===== src/rtl/mxu_skew_feeder_pkg.sv =====
// Shared constants, FSM encodings and helpers for the MXU skew feeder.
package mxu_skew_feeder_pkg;

    localparam int LANE_NUM      = 16;
    localparam int LANE_WIDTH    = 8;
    localparam int FIFO_DEPTH    = 4;
    localparam int ROW_CNT_WIDTH = 5;
    localparam int ROW_WIDTH     = LANE_NUM + LANE_NUM * LANE_WIDTH;

    typedef enum logic [1:0] {
        MXU_FEED_FSM_IDLE  = 2'b00,
        MXU_FEED_FSM_FEED  = 2'b01,
        MXU_FEED_FSM_DRAIN = 2'b10
    } feed_fsm_e;

    // A job never holds more rows than the wavefront has lanes.
    function automatic logic [ROW_CNT_WIDTH-1:0] sat_row_num(input logic [ROW_CNT_WIDTH-1:0] n);
        return (n > ROW_CNT_WIDTH'(LANE_NUM)) ? ROW_CNT_WIDTH'(LANE_NUM) : n;
    endfunction

endpackage


===== src/rtl/mxu_skew_feeder_if.sv =====
// Row bus from the RAM buffer and skewed wavefront bus towards the MXU.
interface mxu_skew_feeder_if;
    import mxu_skew_feeder_pkg::*;

    logic [LANE_NUM-1:0]            ram_buff_mxu_vld;
    logic [LANE_NUM*LANE_WIDTH-1:0] ram_buff_mxu_data;
    logic                           mxu_stall;
    logic [LANE_NUM-1:0]            feed_mxu_vld;
    logic [LANE_NUM*LANE_WIDTH-1:0] feed_mxu_data;

    modport master (
        output ram_buff_mxu_vld, ram_buff_mxu_data, mxu_stall,
        input  feed_mxu_vld, feed_mxu_data
    );

    modport slave (
        input  ram_buff_mxu_vld, ram_buff_mxu_data, mxu_stall,
        output feed_mxu_vld, feed_mxu_data
    );

endinterface


===== src/rtl/mxu_feed_fifo.sv =====
// Show-ahead row FIFO; a push coinciding with flush becomes the only entry.
module mxu_feed_fifo #(
    parameter int WIDTH = 144,
    parameter int DEPTH = 4
) (
    input  logic             clk,
    input  logic             rst_n,
    input  logic             push,
    input  logic             pop,
    input  logic             flush,
    input  logic [WIDTH-1:0] wdata,
    output logic [WIDTH-1:0] rdata,
    output logic             full,
    output logic             empty
);
    localparam int AW = $clog2(DEPTH);

    logic [WIDTH-1:0] mem [DEPTH];
    logic [AW-1:0]    wr_ptr;
    logic [AW-1:0]    rd_ptr;
    logic [AW:0]      count;
    logic             wr_en;
    logic             rd_en;

    assign full  = (count == (AW+1)'(DEPTH));
    assign empty = (count == '0);
    assign wr_en = push && (flush || !full || pop);
    assign rd_en = pop && !empty && !flush;
    assign rdata = mem[rd_ptr];

    always_ff @(posedge clk or negedge rst_n) begin
        if (!rst_n) begin
            wr_ptr <= '0;
            rd_ptr <= '0;
            count  <= '0;
        end else if (flush) begin
            rd_ptr <= '0;
            wr_ptr <= push ? AW'(1) : '0;
            count  <= {{AW{1'b0}}, push};
        end else begin
            if (wr_en) wr_ptr <= wr_ptr + AW'(1);
            if (rd_en) rd_ptr <= rd_ptr + AW'(1);
            count <= count + {{AW{1'b0}}, wr_en} - {{AW{1'b0}}, rd_en};
        end
    end

    always_ff @(posedge clk) begin
        if (wr_en) mem[flush ? '0 : wr_ptr] <= wdata;
    end

endmodule


===== src/rtl/mxu_skew_feeder.sv =====
// Buffers RAM rows and re-times them into a diagonal wavefront for the MXU.
// Define MXU_FEED_PERF_CNT_EN to add the feed_stall_cnt performance counter.
//
// state              | meaning
// MXU_FEED_FSM_IDLE  | no job; rows still land in the FIFO
// MXU_FEED_FSM_FEED  | popping rows until the job's row count is reached
// MXU_FEED_FSM_DRAIN | flushing LANE_NUM non-stalled cycles of skew stages
module mxu_skew_feeder
    import mxu_skew_feeder_pkg::*;
(
    input  logic                     clk,
    input  logic                     rst_n,
    mxu_skew_feeder_if.slave         bus,
    input  logic                     ctrl_feed_start,
    input  logic [ROW_CNT_WIDTH-1:0] ctrl_feed_row_num,
    output logic                     feed_busy,
    output logic                     feed_done,
    output logic                     feed_ovf
`ifdef MXU_FEED_PERF_CNT_EN
    ,
    output logic [15:0]              feed_stall_cnt
`endif
);
    feed_fsm_e                      state;
    logic [ROW_CNT_WIDTH-1:0]       row_num_ff;
    logic [ROW_CNT_WIDTH-1:0]       rows_popped;
    logic [ROW_CNT_WIDTH-1:0]       drain_cnt;
    logic [ROW_CNT_WIDTH-1:0]       row_num_sat;
    logic                           push;
    logic                           pop;
    logic                           restart;
    logic                           drop;
    logic                           fifo_full;
    logic                           fifo_empty;
    logic [ROW_WIDTH-1:0]           fifo_rdata;
    logic [LANE_NUM-1:0]            pop_vld;
    logic [LANE_NUM*LANE_WIDTH-1:0] pop_data;
    logic [LANE_NUM-1:0]            out_vld;
    logic [LANE_NUM*LANE_WIDTH-1:0] out_data;

    assign push        = |bus.ram_buff_mxu_vld;
    assign restart     = ctrl_feed_start && (state != MXU_FEED_FSM_IDLE);
    assign row_num_sat = sat_row_num(ctrl_feed_row_num);
    assign pop         = !fifo_empty && (state == MXU_FEED_FSM_FEED) && !bus.mxu_stall
                         && (rows_popped < row_num_ff) && !ctrl_feed_start;
    assign drop        = push && fifo_full && !pop && !restart;
    assign {pop_vld, pop_data} = fifo_rdata;
    assign feed_busy   = (state != MXU_FEED_FSM_IDLE);

    mxu_feed_fifo #(
        .WIDTH (ROW_WIDTH),
        .DEPTH (FIFO_DEPTH)
    ) u_fifo (
        .clk   (clk),
        .rst_n (rst_n),
        .push  (push),
        .pop   (pop),
        .flush (restart),
        .wdata ({bus.ram_buff_mxu_vld, bus.ram_buff_mxu_data}),
        .rdata (fifo_rdata),
        .full  (fifo_full),
        .empty (fifo_empty)
    );

    // Lane i owns i+1 stages; invalid lanes carry zero data from the entry point.
    for (genvar i = 0; i < LANE_NUM; i++) begin : g_lane
        logic [LANE_WIDTH:0] lane_in;
        logic [LANE_WIDTH:0] sr [0:i];

        assign lane_in = (pop && pop_vld[i])
                         ? {1'b1, pop_data[i*LANE_WIDTH +: LANE_WIDTH]} : '0;

        always_ff @(posedge clk or negedge rst_n) begin
            if (!rst_n) begin
                for (int s = 0; s <= i; s++) sr[s] <= '0;
            end else if (ctrl_feed_start) begin
                for (int s = 0; s <= i; s++) sr[s] <= '0;
            end else if (!bus.mxu_stall) begin
                sr[0] <= lane_in;
                for (int s = 1; s <= i; s++) sr[s] <= sr[s-1];
            end
        end

        assign out_vld[i] = sr[i][LANE_WIDTH] && !bus.mxu_stall;
        assign out_data[i*LANE_WIDTH +: LANE_WIDTH] = sr[i][LANE_WIDTH-1:0];
    end

    assign bus.feed_mxu_vld  = out_vld;
    assign bus.feed_mxu_data = out_data;

    always_ff @(posedge clk or negedge rst_n) begin
        if (!rst_n) begin
            state       <= MXU_FEED_FSM_IDLE;
            row_num_ff  <= '0;
            rows_popped <= '0;
            drain_cnt   <= '0;
            feed_done   <= 1'b0;
            feed_ovf    <= 1'b0;
        end else begin
            feed_done <= 1'b0;
            if (drop) feed_ovf <= 1'b1;
            if (ctrl_feed_start) begin
                row_num_ff  <= row_num_sat;
                rows_popped <= '0;
                drain_cnt   <= '0;
                feed_ovf    <= 1'b0;
                if (row_num_sat == '0) begin
                    state     <= MXU_FEED_FSM_IDLE;
                    feed_done <= 1'b1;
                end else begin
                    state <= MXU_FEED_FSM_FEED;
                end
            end else begin
                case (state)
                    MXU_FEED_FSM_IDLE: ;
                    MXU_FEED_FSM_FEED: begin
                        if (pop) begin
                            rows_popped <= rows_popped + ROW_CNT_WIDTH'(1);
                            if (rows_popped + ROW_CNT_WIDTH'(1) == row_num_ff)
                                state <= MXU_FEED_FSM_DRAIN;
                        end
                    end
                    MXU_FEED_FSM_DRAIN: begin
                        if (!bus.mxu_stall) begin
                            drain_cnt <= drain_cnt + ROW_CNT_WIDTH'(1);
                            if (drain_cnt == ROW_CNT_WIDTH'(LANE_NUM - 1)) begin
                                state     <= MXU_FEED_FSM_IDLE;
                                feed_done <= 1'b1;
                            end
                        end
                    end
                    default: state <= MXU_FEED_FSM_IDLE;
                endcase
            end
        end
    end

`ifdef MXU_FEED_PERF_CNT_EN
    always_ff @(posedge clk or negedge rst_n) begin
        if (!rst_n) begin
            feed_stall_cnt <= '0;
        end else if (ctrl_feed_start) begin
            feed_stall_cnt <= '0;
        end else if (bus.mxu_stall && (state != MXU_FEED_FSM_IDLE) && (feed_stall_cnt != 16'hFFFF)) begin
            feed_stall_cnt <= feed_stall_cnt + 16'd1;
        end
    end
`endif

endmodule

===== src/flat_wrapper.sv =====
// flat-port wrapper written by rule: the top's interface ports become plain ports
module mxu_skew_feeder_flat import mxu_skew_feeder_pkg::*;
  (clk, rst_n, ctrl_feed_start, ctrl_feed_row_num, feed_busy, feed_done, feed_ovf, bus_ram_buff_mxu_vld, bus_ram_buff_mxu_data, bus_mxu_stall, bus_feed_mxu_vld, bus_feed_mxu_data);
  mxu_skew_feeder_if bus_i ();
  input  logic clk;
  input  logic rst_n;
  input  logic ctrl_feed_start;
  input  logic [ROW_CNT_WIDTH-1:0] ctrl_feed_row_num;
  output logic feed_busy;
  output logic feed_done;
  output logic feed_ovf;
  input wire logic [$bits(bus_i.ram_buff_mxu_vld)-1:0] bus_ram_buff_mxu_vld;
  input wire logic [$bits(bus_i.ram_buff_mxu_data)-1:0] bus_ram_buff_mxu_data;
  input wire logic [$bits(bus_i.mxu_stall)-1:0] bus_mxu_stall;
  output wire logic [$bits(bus_i.feed_mxu_vld)-1:0] bus_feed_mxu_vld;
  output wire logic [$bits(bus_i.feed_mxu_data)-1:0] bus_feed_mxu_data;
  assign bus_i.ram_buff_mxu_vld = bus_ram_buff_mxu_vld;
  assign bus_i.ram_buff_mxu_data = bus_ram_buff_mxu_data;
  assign bus_i.mxu_stall = bus_mxu_stall;
  assign bus_feed_mxu_vld = bus_i.feed_mxu_vld;
  assign bus_feed_mxu_data = bus_i.feed_mxu_data;
  mxu_skew_feeder u_core (.clk(clk), .rst_n(rst_n), .bus(bus_i), .ctrl_feed_start(ctrl_feed_start), .ctrl_feed_row_num(ctrl_feed_row_num), .feed_busy(feed_busy), .feed_done(feed_done), .feed_ovf(feed_ovf));
endmodule

===== config.mk =====
export PLATFORM = asap7
export DESIGN_NAME = mxu_skew_feeder_flat
export DESIGN_NICKNAME = d
export VERILOG_FILES = /design/src/rtl/mxu_skew_feeder_pkg.sv /design/src/rtl/mxu_skew_feeder_if.sv /design/src/rtl/mxu_feed_fifo.sv /design/src/rtl/mxu_skew_feeder.sv /design/src/flat_wrapper.sv
export SDC_FILE = /design/constraint.sdc
export NUM_CORES = 2
export LEC_CHECK = 0
export BUFFER_PORTS_ARGS = -buffer_cell BUFx3_ASAP7_75t_R
export CORE_UTILIZATION = 61
export CORNER = TC
export DETAILED_ROUTE_END_ITERATION = 12
export PLACE_DENSITY = 0.9
export SLEW_MARGIN = 0
export SYNTH_ARGS = -nofsm -noshare
export SYNTH_HDL_FRONTEND = slang
export SYNTH_SLANG_ARGS = --single-unit
export TNS_END_PERCENT = 5

===== constraint.sdc =====
# times in ps, capacitances in fF
create_clock -name clk -period 590 [get_ports clk]
set_input_delay 88.5 -clock clk [delete_from_list [all_inputs] [get_ports clk]]
set_output_delay 88.5 -clock clk [all_outputs]
set_load 1 [all_outputs]

* After elaboration in Yosys (flattened, before gate mapping) *
Memories as Yosys holds them, arrays and structs flattened.
Cells that the tools add are included.

operators by class
  add/subtract/negate cells = 6
  $lt $le $gt $ge = 2
  equality and inequality tests = 11
  muxes and demuxes = 78
  reduce and logical (&&, ||, !) cells = 65

operators with widths
  kind                                                           count
  144-bit two-way mux                                            2
  135-bit two-way mux                                            2
  126-bit two-way mux                                            2
  117-bit two-way mux                                            2
  108-bit two-way mux                                            2
  99-bit two-way mux                                             2
  90-bit two-way mux                                             2
  81-bit two-way mux                                             2
  9-bit two-way mux                                              18
  72-bit two-way mux                                             2
  63-bit two-way mux                                             2
  54-bit two-way mux                                             2
  45-bit two-way mux                                             2
  36-bit two-way mux                                             2
  27-bit two-way mux                                             2
  1-bit logical AND                                              43
  18-bit two-way mux                                             2
  5-bit two-way mux                                              7
  2-bit two-way mux                                              10
  16-bit OR reduction                                            1
  2-bit nonzero test                                             7
  1-bit two-way mux                                              11
  5-bit by 1-bit adder with 5-bit output, second input constant  2
  1-bit logical NOT                                              6
  21 further kinds                                               27

word-level totals
  register bits = 1250
  bits in writable memories = 576
  output and inout port bits = 147
  logic and storage cells = 308
  memories = 1

memory list
  memory             depth  bits a word  read ports  clocked after memory_dff  write ports  line                 text
  u_core.u_fifo.mem  4      144          1           0                         1            mxu_feed_fifo.sv:18  logic [WIDTH-1:0] mem [DEPTH];

* Longest topological paths before layout *
  depth in word-level cells = 11
  depth in mapped cells = 12

* Hierarchy *
From an unflattened synthesis, not the netlist that was laid out.

second synthesis, totals
  cell total of the unflattened synthesis = 8016
  area, all modules = 1186.564 µm²

modules (own cells, without submodules)
  module           times used  cells each  area an instance (µm²)
  mxu_skew_feeder  1           4936        793.210
  mxu_feed_fifo    1           3080        393.354

* Worst setup path before layout *
Ideal clock, no wire load.

  path type = reg-to-reg
  start point = register u_core.u_fifo.count[1]
  end point = register u_core.u_fifo.count[2]
  library setup time = 18.8 ps
  arrival time = 409.2 ps
  data required time = 571.2 ps
  setup slack = 162.0 ps
  cell stages (with the launch flop) = 12
  buffers on the path = 1
  period minus slack after synthesis = 428.0 ps
  cell sequence = DFFASRHQNx1 AND3x1 OR5x1 OR4x1 NAND2x1 BUFx3 NAND2x1 AOI21x1 FAx1 XNOR2x2 XNOR2x2 AND2x2

between the ends
  longest elaborated chain between the ends = 11
  elaborated cells on any way between the ends = 16
  those cells by class = 2 x add/sub; 1 x eq/ne; 1 x mux; 12 x reduce/logical

ends and longest elaborated chain
  item                                           line                                        text
  start, declared                                mxu_feed_fifo.sv:21                         logic [AW:0] count;
  start signal, assigned                         mxu_feed_fifo.sv:39                         count <= {{AW{1'b0}}, push};
  start signal, assigned                         mxu_feed_fifo.sv:43                         count <= count + {{AW{1'b0}}, wr_en} - {{AW{1'b0}}, rd_en};
  3-bit logical NOT                              mxu_feed_fifo.sv:26                         assign empty = (count == '0);
  1-bit logical NOT                              mxu_feed_fifo.sv:28, mxu_skew_feeder.sv:44
  1-bit logical AND (2 in a row)                 mxu_skew_feeder.sv:44                       assign pop = !fifo_empty && (state == MXU_FEED_FSM_FEED) && !bus.mxu_stall
  1-bit logical AND (2 in a row)                 mxu_skew_feeder.sv:45                       && (rows_popped < row_num_ff) && !ctrl_feed_start;
  1-bit logical OR                               mxu_feed_fifo.sv:27                         assign wr_en = push && (flush || !full || pop);
  1-bit logical AND                              mxu_feed_fifo.sv:27
  3-bit by 1-bit adder with 3-bit output         mxu_feed_fifo.sv:43
  3-bit by 1-bit subtractor with 3-bit output *  mxu_feed_fifo.sv:43
  3-bit two-way mux *                            mxu_feed_fifo.sv:36                         end else if (flush) begin

Mark *: on every way between the ends. The rest lies on a longest branch, timed or not.
A chain may end at the register's enable or synchronous reset.

* Final worst setup path *
  start point = input port bus_mxu_stall
  end point = register u_core.g_lane[13].sr[31] in the netlist's numbering

between the ends
  longest elaborated chain between the ends = 1

ends and longest elaborated chain
  item                     line                   text
  start, declared          flat_wrapper.sv:14     input wire logic [$bits(bus_i.mxu_stall)-1:0] bus_mxu_stall;
  2-bit != test (no line)  -
  end, declared            mxu_skew_feeder.sv:68  logic [LANE_WIDTH:0] sr [0:i];

No other way between the ends.

==> results.ini <==
[global_routing]
grt.overflow.total = 0
grt_pass1_vias = 67800
grt_max_degree = 287
grt_use_total = 0.118
grt_pass1_wl_um = 34600

[sta]
tns_ps = 0
slew_violations = 223
rsz0062_at_grt = false
finClkSkew_ps = 13.3
setup_viol = 0
fin_crit_sh = 0.977
slew-limit-headroom = -0.0977
finalHoldViolCount = 0
max_freq_ghz = 1.74
finalCriticalPeriod_ps = 576
worst_pin_slew_ps = 351

[placed_design]
gp_congestion = 0.566
portBuffers = 299
hpwl_um = 13000
post-place-cells = 9601

[clock_network]
clk_pin_slew_ps = 16
cts.sinks = 1826
cts_root_buffer = BUFx16f
h-tree-depth = 3
numCtsBuffers = 94
worstSkewPairLatency_ps = 107
cts_tree = built
postCtsSetupRepairBufs = 0
cts_buffer_depth = 3
ctsResizeCount = 0

[pwr]
power_mw = 11.7
vdd_drop_max_mv = 5.50
p_leak_nw = 890
power_density_nw_per_um2 = 8910

[worst_setup_path]
ff2ff_setup_slack_ps = 102
slowest_delay_ps = 78
r2r_cells = 8
critPathArrivalTime_ps = 652
worstPathCellList = BUFx12 -> BUFx6f -> BUFx24 -> BUFx24 -> NAND2x1 -> OA211x2
slowest_stage = BUFx24
cp.depth = 6
critical-path-top-delay-family = buffers and inverters
startpoint = bus_mxu_stall
path_buf_inv = 4
cp_max_fo = 166
critPathCapture = u_core.g_lane[13].sr[31]$_DFFE_PN0P_
crit_type = input port to flip-flop
timing.rr.end = u_core.u_fifo.mem[3][17]$_DFFE_PP_
worstPathRequired_ps = 666
startpoint_type = input port
worstSetupEndpointType = flip-flop
r2r_start = u_core.u_fifo.count[0]$_DFF_PN0_
cpMostUsedCell = BUFx24

[cells_and_area]
drive_above_1_share = 0.288
stdcell_count = 9929
diodes = 0
nets = 9592
mostFrequentLayoutCell = NAND2x1
area_growth_pct = 9.61
nFillCells = 8460
utilization = 0.671
layout_common_cells = 1413 x NAND2x1, 1261 x INVx1, 1250 x DFFASRHQNx1, 1250 x TIEHIx1, 1116 x OA211x2

[synth]
avgSynthCellArea_um2 = 0.145
syn_area_um2 = 1200
netlist_instances = 8290
async_flop_share = 0.685
yosysSeqAreaShare = 0.534
synth_flop_cell = DFFASRHQNx1
synth_seq_cells = 1826
yosysWarnings = 1
synth_cell_types = 37

[run_status]
violations = slew limit
status = complete, but fails checks

[floorplan]
initial_utilization = 0.612
rows = 164
dieHeight_um = 46.4
dieArea_um2 = 2150
io_pins = 300
die_width_um = 46.4
core_area_um2 = 1960

[job]
maxCapViolations = 0

[routing]
vias = 74300
dr.pass1.iters = 5
postRouteWirelength_um = 21600
drt-wirelength-per-cell_um = 2.17
drt-initial-drc-count = 3027
route.detailed.drc = 0
ant_nets = 0
via_per_inst = 7.48

[hold_path]
hold_class = input port to asynchronous set/reset pin

==> cells by family after synthesis <==
group | Yosys count | synth area share
xor gates and xnor gates | 10 | 0.00134
adders and majority gates | 1 | 0.000170
AOI/OAI and AO/OA | 2279 | 0.212
other | 1 | 0.0000364
buffers and inverters | 2015 | 0.0945
and+or+nand+nor | 2158 | 0.158
DFF | 1826 | 0.534
==> final cells by class <==
type,instances,area (µm²),area share
repair buffers,555,53.2,0.0404
clock inverters,30,3.50,0.00266
inverters,1263,55.4,0.0421
well taps,411,12.0,0.00910
multi-input cells,4448,446,0.339
flip-flops and latches,1826,642,0.488
tie cells,1250,54.7,0.0415
clock buffers,146,50.2,0.0382
==> state kept, by name, indices dropped and copies added (netlist names), 3 cells and up <==
signal	count
u_core.rows_popped	5
u_core.g_lane.sr	1104
u_core.u_fifo.mem	576
u_core.u_fifo.count	3
u_core.row_num_ff	5
u_core.drain_cnt	5
u_core.bus.feed_mxu_data	120
==> routing by layer <==
metal	GRT usage	share of wire	vias to the layer above	wire [µm]
M7	0	0	-	0
M6	0	0.000093	0	2
M5	0.0211	0.024	4	516
M4	0.0253	0.12	408	2660
M3	0.242	0.51	5036	10900
M2	0.292	0.35	41100	7450
M1	-	-	27700	-
==> power by group <==
| group | internal [mW] | switching, mW | total [mW] |
|---|---|---|---|
| Combinational | 2.03 | 1.73 | 3.77 |
| Sequential | 4.18 | 0.570 | 4.75 |
| Clock | 1.92 | 1.28 | 3.20 |
| Total | 8.14 | 3.59 | 11.7 |
==> worst register-to-register path, stage delays in order (launching register included) <==
cell and delay, ps:
DFFASRHQNx1 85, AND3x1 33, OR5x1 53, OR4x1 51, AND2x2 34, AO21x2 48, BUFx10 50, NAND2x1 85
OA21x2 28
==> repair_timing <==
action,in CTS,in global routing
hold buffers,146,0
hold endpoints to repair,633,0
endpoints found under the setup margin,0,0
==> metrics by stage <==
stage / setup WS [ps] / area, µm² / hold WS (ps)
after floorplan: 162 / 1260 / 55.0
after global placement: 100 / 1250 / 56.4
after detailed placement: 97.4 / 1250 / 56.7
after CTS: 117 / 1310 / 0.905
after global routing: 103 / 1320 / 9.05
final: 13.8 / 1320 / 14.0
==> worst min-delay path by stage <==
stage	startpoint	endpoint	slack, ps	cells past startpoint
6_report	rst_n	u_core.bus.feed_mxu_data[105]$_DFFE_PN0P_	14	2
5_1_grt	ctrl_feed_row_num[0]	u_core.row_num_ff[0]$_DFFE_PN0P_	9	3
4_1_cts	ctrl_feed_row_num[0]	u_core.row_num_ff[0]$_DFFE_PN0P_	0.9	3
3_5_place_dp	u_core.g_lane[5].sr[52]$_DFFE_PN0P_	u_core.g_lane[5].sr[52]$_DFFE_PN0P_	57	1
3_3_place_gp	u_core.g_lane[5].sr[51]$_DFFE_PN0P_	u_core.g_lane[5].sr[51]$_DFFE_PN0P_	56	1
2_1_floorplan	u_core.g_lane[0].sr[0]$_DFFE_PN0P_	u_core.g_lane[0].sr[0]$_DFFE_PN0P_	55	1
==> cells in the mapped netlist, types with 3 or more instances <==
cell type / n / area [µm²]
NAND2x1: 1413 / 124
INVx1: 1263 / 55.2
DFFASRHQNx1: 1250 / 474
OA211x2: 1116 / 130
BUFx2: 666 / 48.6
DFFHQNx1: 576 / 168
AO21x1: 423 / 37.0
OA21x2: 419 / 42.8
NOR2x1: 308 / 26.9
AND2x2: 268 / 23.4
OR2x2: 132 / 11.5
OAI22x1: 128 / 18.7
AO22x1: 88 / 11.5
AO22x2: 60 / 8.75
BUFx3: 48 / 4.20
OAI21x1: 34 / 3.97
BUFx6f: 27 / 3.94
AND3x1: 15 / 1.31
BUFx4f: 9 / 1.05
OR3x1: 9 / 0.787
XNOR2x2: 8 / 1.28
OR4x1: 4 / 0.408
OR5x1: 4 / 0.467
AOI21x1: 3 / 0.350
Power figures use the tool's default switching activity.
